File: config.mk
export PLATFORM = ihp-sg13g2
export DESIGN_NAME = rs_fifo
export DESIGN_NICKNAME = d
export VERILOG_FILES = /design/src/rtl/rs_fifo.sv
export SDC_FILE = /design/constraint.sdc
export NUM_CORES = 1
export LEC_CHECK = 0
export BUFFER_PORTS_ARGS = -buffer_cell sg13g2_buf_4
export CORE_ASPECT_RATIO = 0.7
export CORE_UTILIZATION = 60
export CTS_CLUSTER_SIZE = 6
export DETAILED_ROUTE_END_ITERATION = 12
export HOLD_SLACK_MARGIN = 0.12
export PLACE_DENSITY = 0.81
export RECOVER_POWER = 50
export SYNTH_ARGS = -nofsm -noshare
export SYNTH_HDL_FRONTEND = slang
export SYNTH_SLANG_ARGS = --single-unit
File: constraint.sdc
create_clock -name clk -period 3.67 [get_ports clk]
set_input_delay 0.5505 -clock clk [delete_from_list [all_inputs] [get_ports clk]]
set_output_delay 0.5505 -clock clk [all_outputs]
set_load 0.01 [all_outputs]
File: src/rtl/rs_fifo.sv
`default_nettype none
// +--------------------------------------------------------------------------+
// | rs_fifo : parametrised synchronous FIFO for the processor/RS232 path     |
// | with full flag, fill level, sticky errors and synchronous flush.         |
// | Optional: RS_FIFO_SHOWAHEAD_EN selects zero-latency show-ahead reads.    |
// | Revision: 1.0                                                            |
// +--------------------------------------------------------------------------+
module rs_fifo #(
  parameter int DATA_W = 8,
  parameter int ADDR_W = 4
) (
  input  logic              clk,
  input  logic              reset,
  input  logic [DATA_W-1:0] data,
  input  logic              wrreq,
  input  logic              rdreq,
  input  logic              clear,
  output logic [DATA_W-1:0] q,
  output logic              empty,
  output logic              full,
  output logic [ADDR_W:0]   usedw,
  output logic              overflow,
  output logic              underflow
);

  localparam int              c_depth_int = 2 ** ADDR_W;
  localparam logic [ADDR_W:0] c_depth     = {1'b1, {ADDR_W{1'b0}}};
  localparam logic [ADDR_W:0] c_cnt_one   = (ADDR_W+1)'(1);
  localparam logic [ADDR_W-1:0] c_ptr_one = ADDR_W'(1);

  logic [DATA_W-1:0] r_mem [c_depth_int];
  logic [ADDR_W-1:0] r_wptr;
  logic [ADDR_W-1:0] r_rptr;
  logic [ADDR_W:0]   r_usedw;
  logic              r_empty;
  logic              r_full;
  logic              r_overflow;
  logic              r_underflow;

  logic              w_rd_acc;
  logic              w_wr_acc;
  logic              w_wr_drop;
  logic              w_rd_drop;
  logic [ADDR_W:0]   w_usedw_nxt;

  // A write into a full FIFO is still accepted when the same cycle pops a word.
  always_comb begin
    w_rd_acc  = rdreq & ~r_empty;
    w_wr_acc  = wrreq & (~r_full | w_rd_acc);
    w_wr_drop = wrreq & ~w_wr_acc;
    w_rd_drop = rdreq & r_empty;
    w_usedw_nxt = r_usedw;
    if (clear) begin
      w_usedw_nxt = '0;
    end else begin
      case ({w_wr_acc, w_rd_acc})
        2'b10:   w_usedw_nxt = r_usedw + c_cnt_one;
        2'b01:   w_usedw_nxt = r_usedw - c_cnt_one;
        default: w_usedw_nxt = r_usedw;
      endcase
    end
  end

  always_ff @(posedge clk or posedge reset) begin
    if (reset) begin
      for (int i = 0; i < c_depth_int; i++) r_mem[i] <= '0;
    end else if (w_wr_acc && !clear) begin
      r_mem[r_wptr] <= data;
    end
  end

  always_ff @(posedge clk or posedge reset) begin
    if (reset) begin
      r_wptr      <= '0;
      r_rptr      <= '0;
      r_usedw     <= '0;
      r_empty     <= 1'b1;
      r_full      <= 1'b0;
      r_overflow  <= 1'b0;
      r_underflow <= 1'b0;
    end else begin
      r_usedw <= w_usedw_nxt;
      r_empty <= (w_usedw_nxt == '0);
      r_full  <= (w_usedw_nxt == c_depth);
      if (clear) begin
        r_wptr      <= '0;
        r_rptr      <= '0;
        r_overflow  <= 1'b0;
        r_underflow <= 1'b0;
      end else begin
        if (w_wr_acc)  r_wptr      <= r_wptr + c_ptr_one;
        if (w_rd_acc)  r_rptr      <= r_rptr + c_ptr_one;
        if (w_wr_drop) r_overflow  <= 1'b1;
        if (w_rd_drop) r_underflow <= 1'b1;
      end
    end
  end

`ifdef RS_FIFO_SHOWAHEAD_EN
  // Head word is presented directly; when empty it shows a stale but stable slot.
  assign q = r_mem[r_rptr];
`else
  logic [DATA_W-1:0] r_q;

  always_ff @(posedge clk or posedge reset) begin
    if (reset) begin
      r_q <= '0;
    end else if (w_rd_acc && !clear) begin
      r_q <= r_mem[r_rptr];
    end
  end

  assign q = r_q;
`endif

  assign empty     = r_empty;
  assign full      = r_full;
  assign usedw     = r_usedw;
  assign overflow  = r_overflow;
  assign underflow = r_underflow;

endmodule
`default_nettype wire

Word level (Yosys, flattened, before mapping)
Cells that the tools add are included.
{"block": "word_totals", "reg_bits": 153, "inputBits": 13, "out_inout_bits": 17, "elab_cells": 69}
{"block": "op_classes", "addsub": 4, "magnitude_cmp": 3, "eq_ne": 3, "mux": 16, "n_bitwise": 10, "n_reduce_logical": 9}
{"cell": "$bwmux 128", "count": 1}
{"cell": "$bmux 8 s4", "count": 1}
{"cell": "$demux 8 s4", "count": 1}
{"cell": "$mux 8", "count": 3}
{"cell": "$mux 4", "count": 4}
{"cell": "$ge 5x5->1 const B", "count": 2}
{"cell": "$not 4->5", "count": 2}
{"cell": "$pmux 5 s2", "count": 1}
{"cell": "$add 4x1->4 const B", "count": 2}
{"cell": "$reduce_bool 2->1", "count": 4}
{"cell": "$add 5x1->5 const B", "count": 1}
{"cell": "$eq 5x5->1 const B", "count": 1}
{"cell": "$logic_not 5->1", "count": 1}
{"cell": "$lt 5x1->1 const B", "count": 1}
{"cell": "$mux 5", "count": 1}
{"cell": "$sub 5x1->5 const B", "count": 1}
{"cell": "$and 1x1->1", "count": 4}
{"cell": "$mux 1", "count": 4}
{"cell": "$logic_and 1x1->1", "count": 3}
{"cell": "$not 1->1", "count": 3}
{"cell": "$eq 2x1->1 const B", "count": 1}
{"cell": "$eq 2x2->1 const B", "count": 1}
{"cell": "$logic_not 1->1", "count": 1}
{"cell": "$or 1x1->1", "count": 1}

Logic depth before layout (Yosys ltp)
Gate-level depths: netlist (run 1).
{"block": "depth", "depth_word": 8, "ltp_mapped": 8, "depth_no_buf": 5}

Least setup slack after synthesis (run 1)
Ideal clock, no wire load.
{"block": "synth_timing", "path_kind": "input port to flip-flop", "from": "input port rdreq", "to": "register r_mem[0] (netlist name)", "setup_time_ns": 0.122, "arrival_time_ns": 1.376, "required_ns": 3.548, "slack_ns": 2.171, "path_stages": 6, "n_path_buf": 1, "cell_sequence": "nand2_2 a21oi_2 nand2_2 nor4_2 buf_4 mux2_1"}
{"block": "synth_between", "elab_chain_cells": 4}
{"item": "from (decl)", "line_no": "16", "rtl": "input logic rdreq,"}
{"item": "$and 1x1->1", "line_no": "48", "rtl": "w_rd_acc = rdreq & ~r_empty;"}
{"item": "$or 1x1->1", "line_no": "49", "rtl": "w_wr_acc = wrreq & (~r_full | w_rd_acc);"}
{"item": "$and 1x1->1", "line_no": "49"}
{"item": "$logic_and 1x1->1", "line_no": "67", "rtl": "end else if (w_wr_acc && !clear) begin"}
{"item": "to (signal, indexed assignment)", "line_no": "68", "rtl": "r_mem[r_wptr] <= data;"}
{"item": "to (decl)", "line_no": "31", "rtl": "logic [DATA_W-1:0] r_mem [c_depth_int];"}
Every way passes these cells.
A chain may end at the register's enable or synchronous reset.

Worst setup path after layout (run 1)
{"block": "layout_timing", "from": "input port rdreq", "to": "register r_mem[21] (netlist name)"}
Same word-level chain as after synthesis.

==> run_results.csv, run 1 <==
group,metric,value,unit
status,status,"finished, violations left",
status,violations,"fanout limit",
worst_setup_path,path_delay_family,"simple AND/OR/NAND/NOR gates",
yosys,yosysWarnings,1,
worst_setup_path,cp-end-kind,"flip-flop",
die,top_level_ports,30,
worst_setup_path,crit_slowest_cell,"nor3_1",
timing,maxSlewHeadroom,0.568,
power_and_ir_drop,total_power,0.00495,W
yosys,synth_comb_area_leader,"multiplexers",
clock_network,cts_root_buf,"buf_8",
placement,io_buffers,29,
power_and_ir_drop,p_clk_frac,0.376,
global_route,grt_pass1_wl,36.8,mm
min_path,holdCritPathClass,"reg2reg",
placement,dpl_cell_area,13500,sq um
global_route,grt_max_degree,17,
final_layout,final_area,15000,sq um
clock_network,cts-htree-levels,5,
timing,skew,6.02,ps
global_route,antenna_found_initial,0,
worst_setup_path,crit_required,3910,ps
die,fp.coreArea,21400,sq um
global_route,grt_pass1_vias,4928,
timing,rsz0062_at_grt,"no",
final_layout,nets,626,
routing,num_vias,4461,
yosys,synth_common_cells,"dfrbpq_1 (153), mux2_1 (147), buf_1 (32), mux4_1 (29), nor2_1 (28)",
yosys,syn_nets,543,
worst_setup_path,crit_type,"in2reg",
power_and_ir_drop,p_per_area,330,nW/um^2
routing,wl_per_cell,38.1,um
clock_network,cts_resized,0,
yosys,ys_seq_area_frac,0.568,
timing,setup_viol,0,
timing,period_minus_slack,2230,ps
clock_network,cts_sinks,153,
yosys,synth-xor-area-share,0.0121,
routing,vias_per_cell,7.22,
clock_network,cts_buffer_depth,3,
yosys,syn_area_per_cell,24.9,sq um
timing,fmaxAchievable,449,MHz
die,n_tap_cell,0,
yosys,yosys-top-cells-area,"dfrbpq_1 (57%), mux2_1 (20%), mux4_1 (8.4%)",
yosys,yosysTopAreaCell,"dfrbpq_1",
die,start_util,0.618,
power_and_ir_drop,pwr-share-comb,0.091,
final_layout,final_cells,618,
yosys,synth_ff_type,"dfrbpq_1",
yosys,synth_compound_area_frac,0.0185,
die,dieArea,33800,sq um
timing,hold_ws,287,ps
routing,drt_iter0_drc,225,
clock_network,clock_latency,370,ps
yosys,yosys.area_share.simple,0.0723,
power_and_ir_drop,p_switching,0.000837,W
timing,setup-tns-final,0,ps
timing,finalHoldViolations,0,
global_route,overflow,0,
yosys,synth_cell_types,31,
die,rows,32,
routing,drcViolationCount,0,
power_and_ir_drop,p_seq_frac,0.533,
routing,routed_wl,23.5,mm
clock_network,holdBufCountCts,0,
yosys,synthCells,530,
clock_network,cts_tree,"done",
placement,gp_congestion,0.454,
timing,drv_fanout,1,
die,die_x,212,um
worst_setup_path,crit_path_start_kind,"primary input",
die,die_h,159,um
power_and_ir_drop,sw_frac_of_total,0.169,
placement,dp.cells,562,
timing,slew_viol_final,0,
worst_setup_path,crit_chain,"buf_1, nand2_1, a21oi_1, nand2_2, nor3_1, mux2_1",
timing,worstMarginPinSlew,1080,ps
power_and_ir_drop,peakVddDrop,0.00376,V
worst_setup_path,cp_data_arrival_time,2470,ps
final_layout,drive_gt1_frac,0.107,
routing,first_pass_iters,4,
timing,fin_crit_sh,0.608,
routing,ant_nets,0,
worst_setup_path,cpPeakStageDelay,860,ps
yosys,netlist_area,13200,sq um
global_route,grt.total_usage,0.0955,
clock_network,cts_post_setup_buffers_inserted,0,
yosys,post-synth-top-area-fraction,0.568,
worst_setup_path,worstPathMaxFanout,8,
yosys,synth_most_common_cell,"dfrbpq_1",
power_and_ir_drop,p_leak,519,nW
worst_setup_path,path_buf_inv,1,
final_layout,antenna_cells,0,
clock_network,numCtsBuffers,49,
yosys,yosys_register_bits,153,
clock_network,clk_pin_slew,30,ps
final_layout,area_growth,13.8,%
flow_run,cap_violations,0,
placement,dp.final_hpwl,16.0,mm
power_and_ir_drop,internal_power,0.00412,W
yosys,synth_mux_area_frac,0.286,
-- sequential cells by signal, summed over array words and instances, names as in the netlist --
signal / count
underflow: 1
full: 1
q: 8
r_wptr: 4
empty: 1
overflow: 1
r_rptr: 4
usedw: 5
r_mem: 128
-- cells in the final DEF, fill, tap and decap left out, types with 10 or more instances in the layout --
master and instances:
mux4_1 29, buf_1 63, nor2_1 28, mux2_1 147
inv_1 15, nor2b_1 11, dfrbpq_1 153, nor3_1 14
buf_4 10, dlygate4sd2_1 15, buf_16 16, buf_8 33
a21oi_1 12, nand2_1 11
-- power groups by stage --
stage | combinational (W) | sequential (W) | clock, W
2_1_floorplan | 0.000320 | 0.00265 | 0
3_3_place_gp | 0.000447 | 0.00265 | 0
3_5_place_dp | 0.000458 | 0.00266 | 0
4_1_cts | 0.000464 | 0.00265 | 0.00186
5_1_grt | 0.000488 | 0.00266 | 0.00195
6_report | 0.000449 | 0.00264 | 0.00186
-- final cells by class --
class                      instances  area [sq um]
clock buffer                      49          1500
sequential                       153          7500
clock inverter                     7          38.1
timing repair buffer              88           820
multi-input combinational        313          5120
inverter                           8          43.5
fill                             842          6340
-- tightest hold or removal path, cell delays in order (launching register included) --
cell	delay [ps]
dfrbpq_1	180
a21oi_1	50
nor2_1	30
-- path summary, 6_finish.rpt --
path	startpoint	endpoint	slack (ps)	cells past startpoint
hold reg to reg	underflow	underflow	290	2
setup / recovery	rdreq	r_mem[21]	1440	6
hold / removal	underflow	underflow	290	2
setup reg to reg	empty	r_mem[21]	1510	5
min in group asynchronous	reset	r_mem[102]	690	2
max in group asynchronous	reset	q[1]	1980	6
-- layer usage --
metal,global-route usage,wire [um],up-vias
Metal5,0,6,-
Metal4,0.00117,441,4
Metal3,0.162,11200,95
Metal2,0.224,11900,2138
Metal1,-,-,2224
-- through the flow --
stage               utilization  setup slack (ps)
floorplan                     -               305
global placement          0.633              1430
detailed placement        0.633              1300
CTS                       0.705              1670
global route              0.703              1320
finish                    0.703              1440
-- cell families after synthesis --
kind of cell	after synthesis
multiplexers	176
AND/OR/NAND/NOR	102
XOR/XNOR	11
AO/OA/AOI/OAI	24
buffers and inverters	64
flip-flops	153
Power figures use the tool's default switching activity.
==> inputs of run 2 (changes only) <==
--- a/config.mk
+++ b/config.mk
@@ -5,13 +5,14 @@
 export SDC_FILE = /design/constraint.sdc
 export NUM_CORES = 1
 export LEC_CHECK = 0
+export ABC_AREA = 1
 export BUFFER_PORTS_ARGS = -buffer_cell sg13g2_buf_4
 export CORE_ASPECT_RATIO = 0.7
-export CORE_UTILIZATION = 60
+export CORE_UTILIZATION = 55
 export CTS_CLUSTER_SIZE = 6
 export DETAILED_ROUTE_END_ITERATION = 12
 export HOLD_SLACK_MARGIN = 0.12
-export PLACE_DENSITY = 0.81
+export PLACE_DENSITY = 0.78
 export RECOVER_POWER = 50
 export SYNTH_ARGS = -nofsm -noshare
 export SYNTH_HDL_FRONTEND = slang
==> constraint.sdc (replaced) <==
create_clock -name clk -period 1.9 [get_ports clk]
set_input_delay 0.285 -clock clk [delete_from_list [all_inputs] [get_ports clk]]
set_output_delay 0.285 -clock clk [all_outputs]
set_load 0.01 [all_outputs]
==> run 2 against run 1 <==
Effect of this change:
- the flow still finishes with violations (fanout limit)
- clock power increased by 95%
- sequential share of layout area fell by 1.4 points
- register-to-register slack lost 1100 ps
- largest cell class unchanged
- final area grew 2.9%
- first-iteration DRC count grew 110%
- total power rose by 110%
- sequential power rose by 100%
- combinational power grew to 3.2 times the previous value
==> run_results.csv, run 2 <==
group,metric,value,unit
yosys,netlist_area,13100,sq um
yosys,synth_compound_area_frac,0.156,
power_and_ir_drop,peakVddDrop,0.00937,V
timing,finalHoldViolations,0,
yosys,synth_cell_types,29,
timing,worstMarginPinSlew,326,ps
clock_network,cts_root_buf,"buf_8",
global_route,grt.total_usage,0.102,
final_layout,top_register,"r_mem",
yosys,yosysWarnings,1,
final_layout,largest_reg_flops,128,
min_path,holdCritPathClass,"in2reg",
worst_setup_path,crit_path_start_kind,"primary input",
clock_network,cts-htree-levels,5,
yosys,synth_common_cells,"nand2_1 (172), o21ai_1 (159), dfrbpq_1 (153), nand3_1 (60), nand2b_1 (43)",
timing,slew_viol_final,0,
final_layout,layout_commonest_cell,"nand2_1",
clock_network,cts_tree,"done",
routing,wl_per_cell,28.4,um
yosys,post-synth-top-area-fraction,0.571,
global_route,grt_pass1_vias,6461,
worst_setup_path,crit_required,2130,ps
routing,num_vias,6389,
die,n_tap_cell,0,
yosys,yosysTopAreaCell,"dfrbpq_1",
yosys,yosys_register_bits,153,
worst_setup_path,worstPathMaxFanout,8,
die,dieArea,36100,sq um
yosys,synth_most_common_cell,"nand2_1",
routing,drt_iter0_drc,462,
yosys,synth_mux_area_frac,0,
routing,routed_wl,27.1,mm
yosys,syn_area_per_cell,16.3,sq um
status,status,"finished, violations left",
global_route,overflow,0,
timing,setup_slack,326,ps
die,fp.coreArea,23000,sq um
final_layout,area_growth,17.9,%
clock_network,cts_resized,0,
global_route,grt_max_degree,17,
final_layout,nets,963,
clock_network,clock_latency,370,ps
yosys,synth_ff_type,"dfrbpq_1",
placement,gp_congestion,0.479,
worst_setup_path,crit_type,"in2reg",
power_and_ir_drop,p_per_area,675,nW/um^2
final_layout,most-common-layout-cells,"nand2_1 (172), o21ai_1 (159), dfrbpq_1 (153), buf_1 (108), nand3_1 (60)",
timing,fmaxAchievable,635,MHz
timing,skew,7.58,ps
power_and_ir_drop,p_leak,579,nW
clock_network,clk_pin_slew,30,ps
timing,drv_fanout,1,
global_route,grt_pass1_wl,42.9,mm
clock_network,cts_buffer_depth,3,
global_route,antenna_found_initial,0,
routing,ant_nets,0,
yosys,synth_comb_area_leader,"simple AND/OR/NAND/NOR gates",
worst_setup_path,cp_data_arrival_time,1810,ps
timing,maxSlewHeadroom,0.870,
placement,io_buffers,29,
die,rows,33,
timing,rsz0062_at_grt,"no",
yosys,yosys-top-cells-area,"dfrbpq_1 (57%), o21ai_1 (11%), nand2_1 (9.5%)",
routing,first_pass_iters,5,
flow_run,cap_violations,0,
clock_network,cts_sinks,153,
timing,period_minus_slack,1570,ps
clock_network,holdBufCountCts,3,
die,die_x,220,um
die,die_h,164,um
final_layout,antenna_cells,0,
worst_setup_path,cp-end-kind,"flip-flop",
clock_network,numCtsBuffers,49,
final_layout,nFillCells,1080,
yosys,yosys.area_share.simple,0.216,
placement,pre_cts_ws,321,ps
final_layout,drive_gt1_frac,0.106,
timing,fin_crit_sh,0.828,
yosys,syn_nets,817,
status,violations,"fanout limit",
yosys,synth-xor-area-share,0.00332,
timing,setup-tns-final,0,ps
timing,setup_viol,0,
die,start_util,0.571,
yosys,ys_seq_area_frac,0.571,
clock_network,cts_post_setup_buffers_inserted,0,
placement,dp.final_hpwl,20.0,mm
routing,vias_per_cell,6.69,
yosys,synthCells,804,
routing,drcViolationCount,0,
die,top_level_ports,30,
## run 2: area by class of cell
| type | instances | area [sq um] | area share |
|---|---|---|---|
| sequential | 153 | 7500 | 0.485 |
| multi-input combinational | 564 | 4930 | 0.319 |
| clock buffer | 49 | 1500 | 0.0973 |
| timing repair buffer | 143 | 1280 | 0.0825 |
| inverter | 39 | 220 | 0.0142 |
| clock inverter | 7 | 38.1 | 0.00246 |
## run 2: logic make-up (layout without fill, tap and decap cells)
family                 Yosys count  after routing
flip-flops                     153            153
AND/OR/NAND/NOR                343            343
XOR/XNOR                         3              3
buffers and inverters           87            238
AO/OA/AOI/OAI                  218            218
## run 2: routing by layer
metal | wire (um) | part of all wire | GRT usage
Metal2 | 13000 | 0.48 | 0.247
Metal3 | 12700 | 0.47 | 0.170
Metal4 | 1340 | 0.049 | 0.00200
Metal5 | 32 | 0.0012 | 0
## run 2: final timing paths
check                                from         to  slack [ps]  cells past startpoint
worst max-delay path                rdreq  r_mem[53]         330                     11
max in group asynchronous           reset  r_mem[62]         840                      5
worst min register to register  underflow  underflow         280                      2
worst min-delay path              data[7]  r_mem[63]         180                      3
min in group asynchronous           reset  r_mem[87]         610                      3
worst max register to register  r_rptr[0]       q[5]         370                      9
## run 2: per-stage QoR
step	instance area, sq um	power [W]	util	hold WS (ps)	instances
after global routing	15500	0.0108	0.673	172	955
after detailed placement	13900	0.00681	0.604	279	896
after floorplan	13100	0.00627	-	266	804
after global placement	13900	0.00675	0.604	276	896
after CTS	15500	0.0104	0.673	166	955
final	15500	0.0104	0.673	178	955
## run 2: worst max-delay path, cell delays in order
cell	delay, ps
dlygate4sd3_1	350
buf_4	100
nand2_2	120
a21oi_2	120
inv_2	50
nor2_2	110
inv_4	60
nor3_2	170
nand2_2	150
buf_1	170
o21ai_1	110
## run 2: power by group
group	total (W)	internal (W)	switching (W)
clock	0.00362	0.00250	0.00111
combinational	0.00143	0.000596	0.000832
sequential	0.00539	0.00515	0.000238
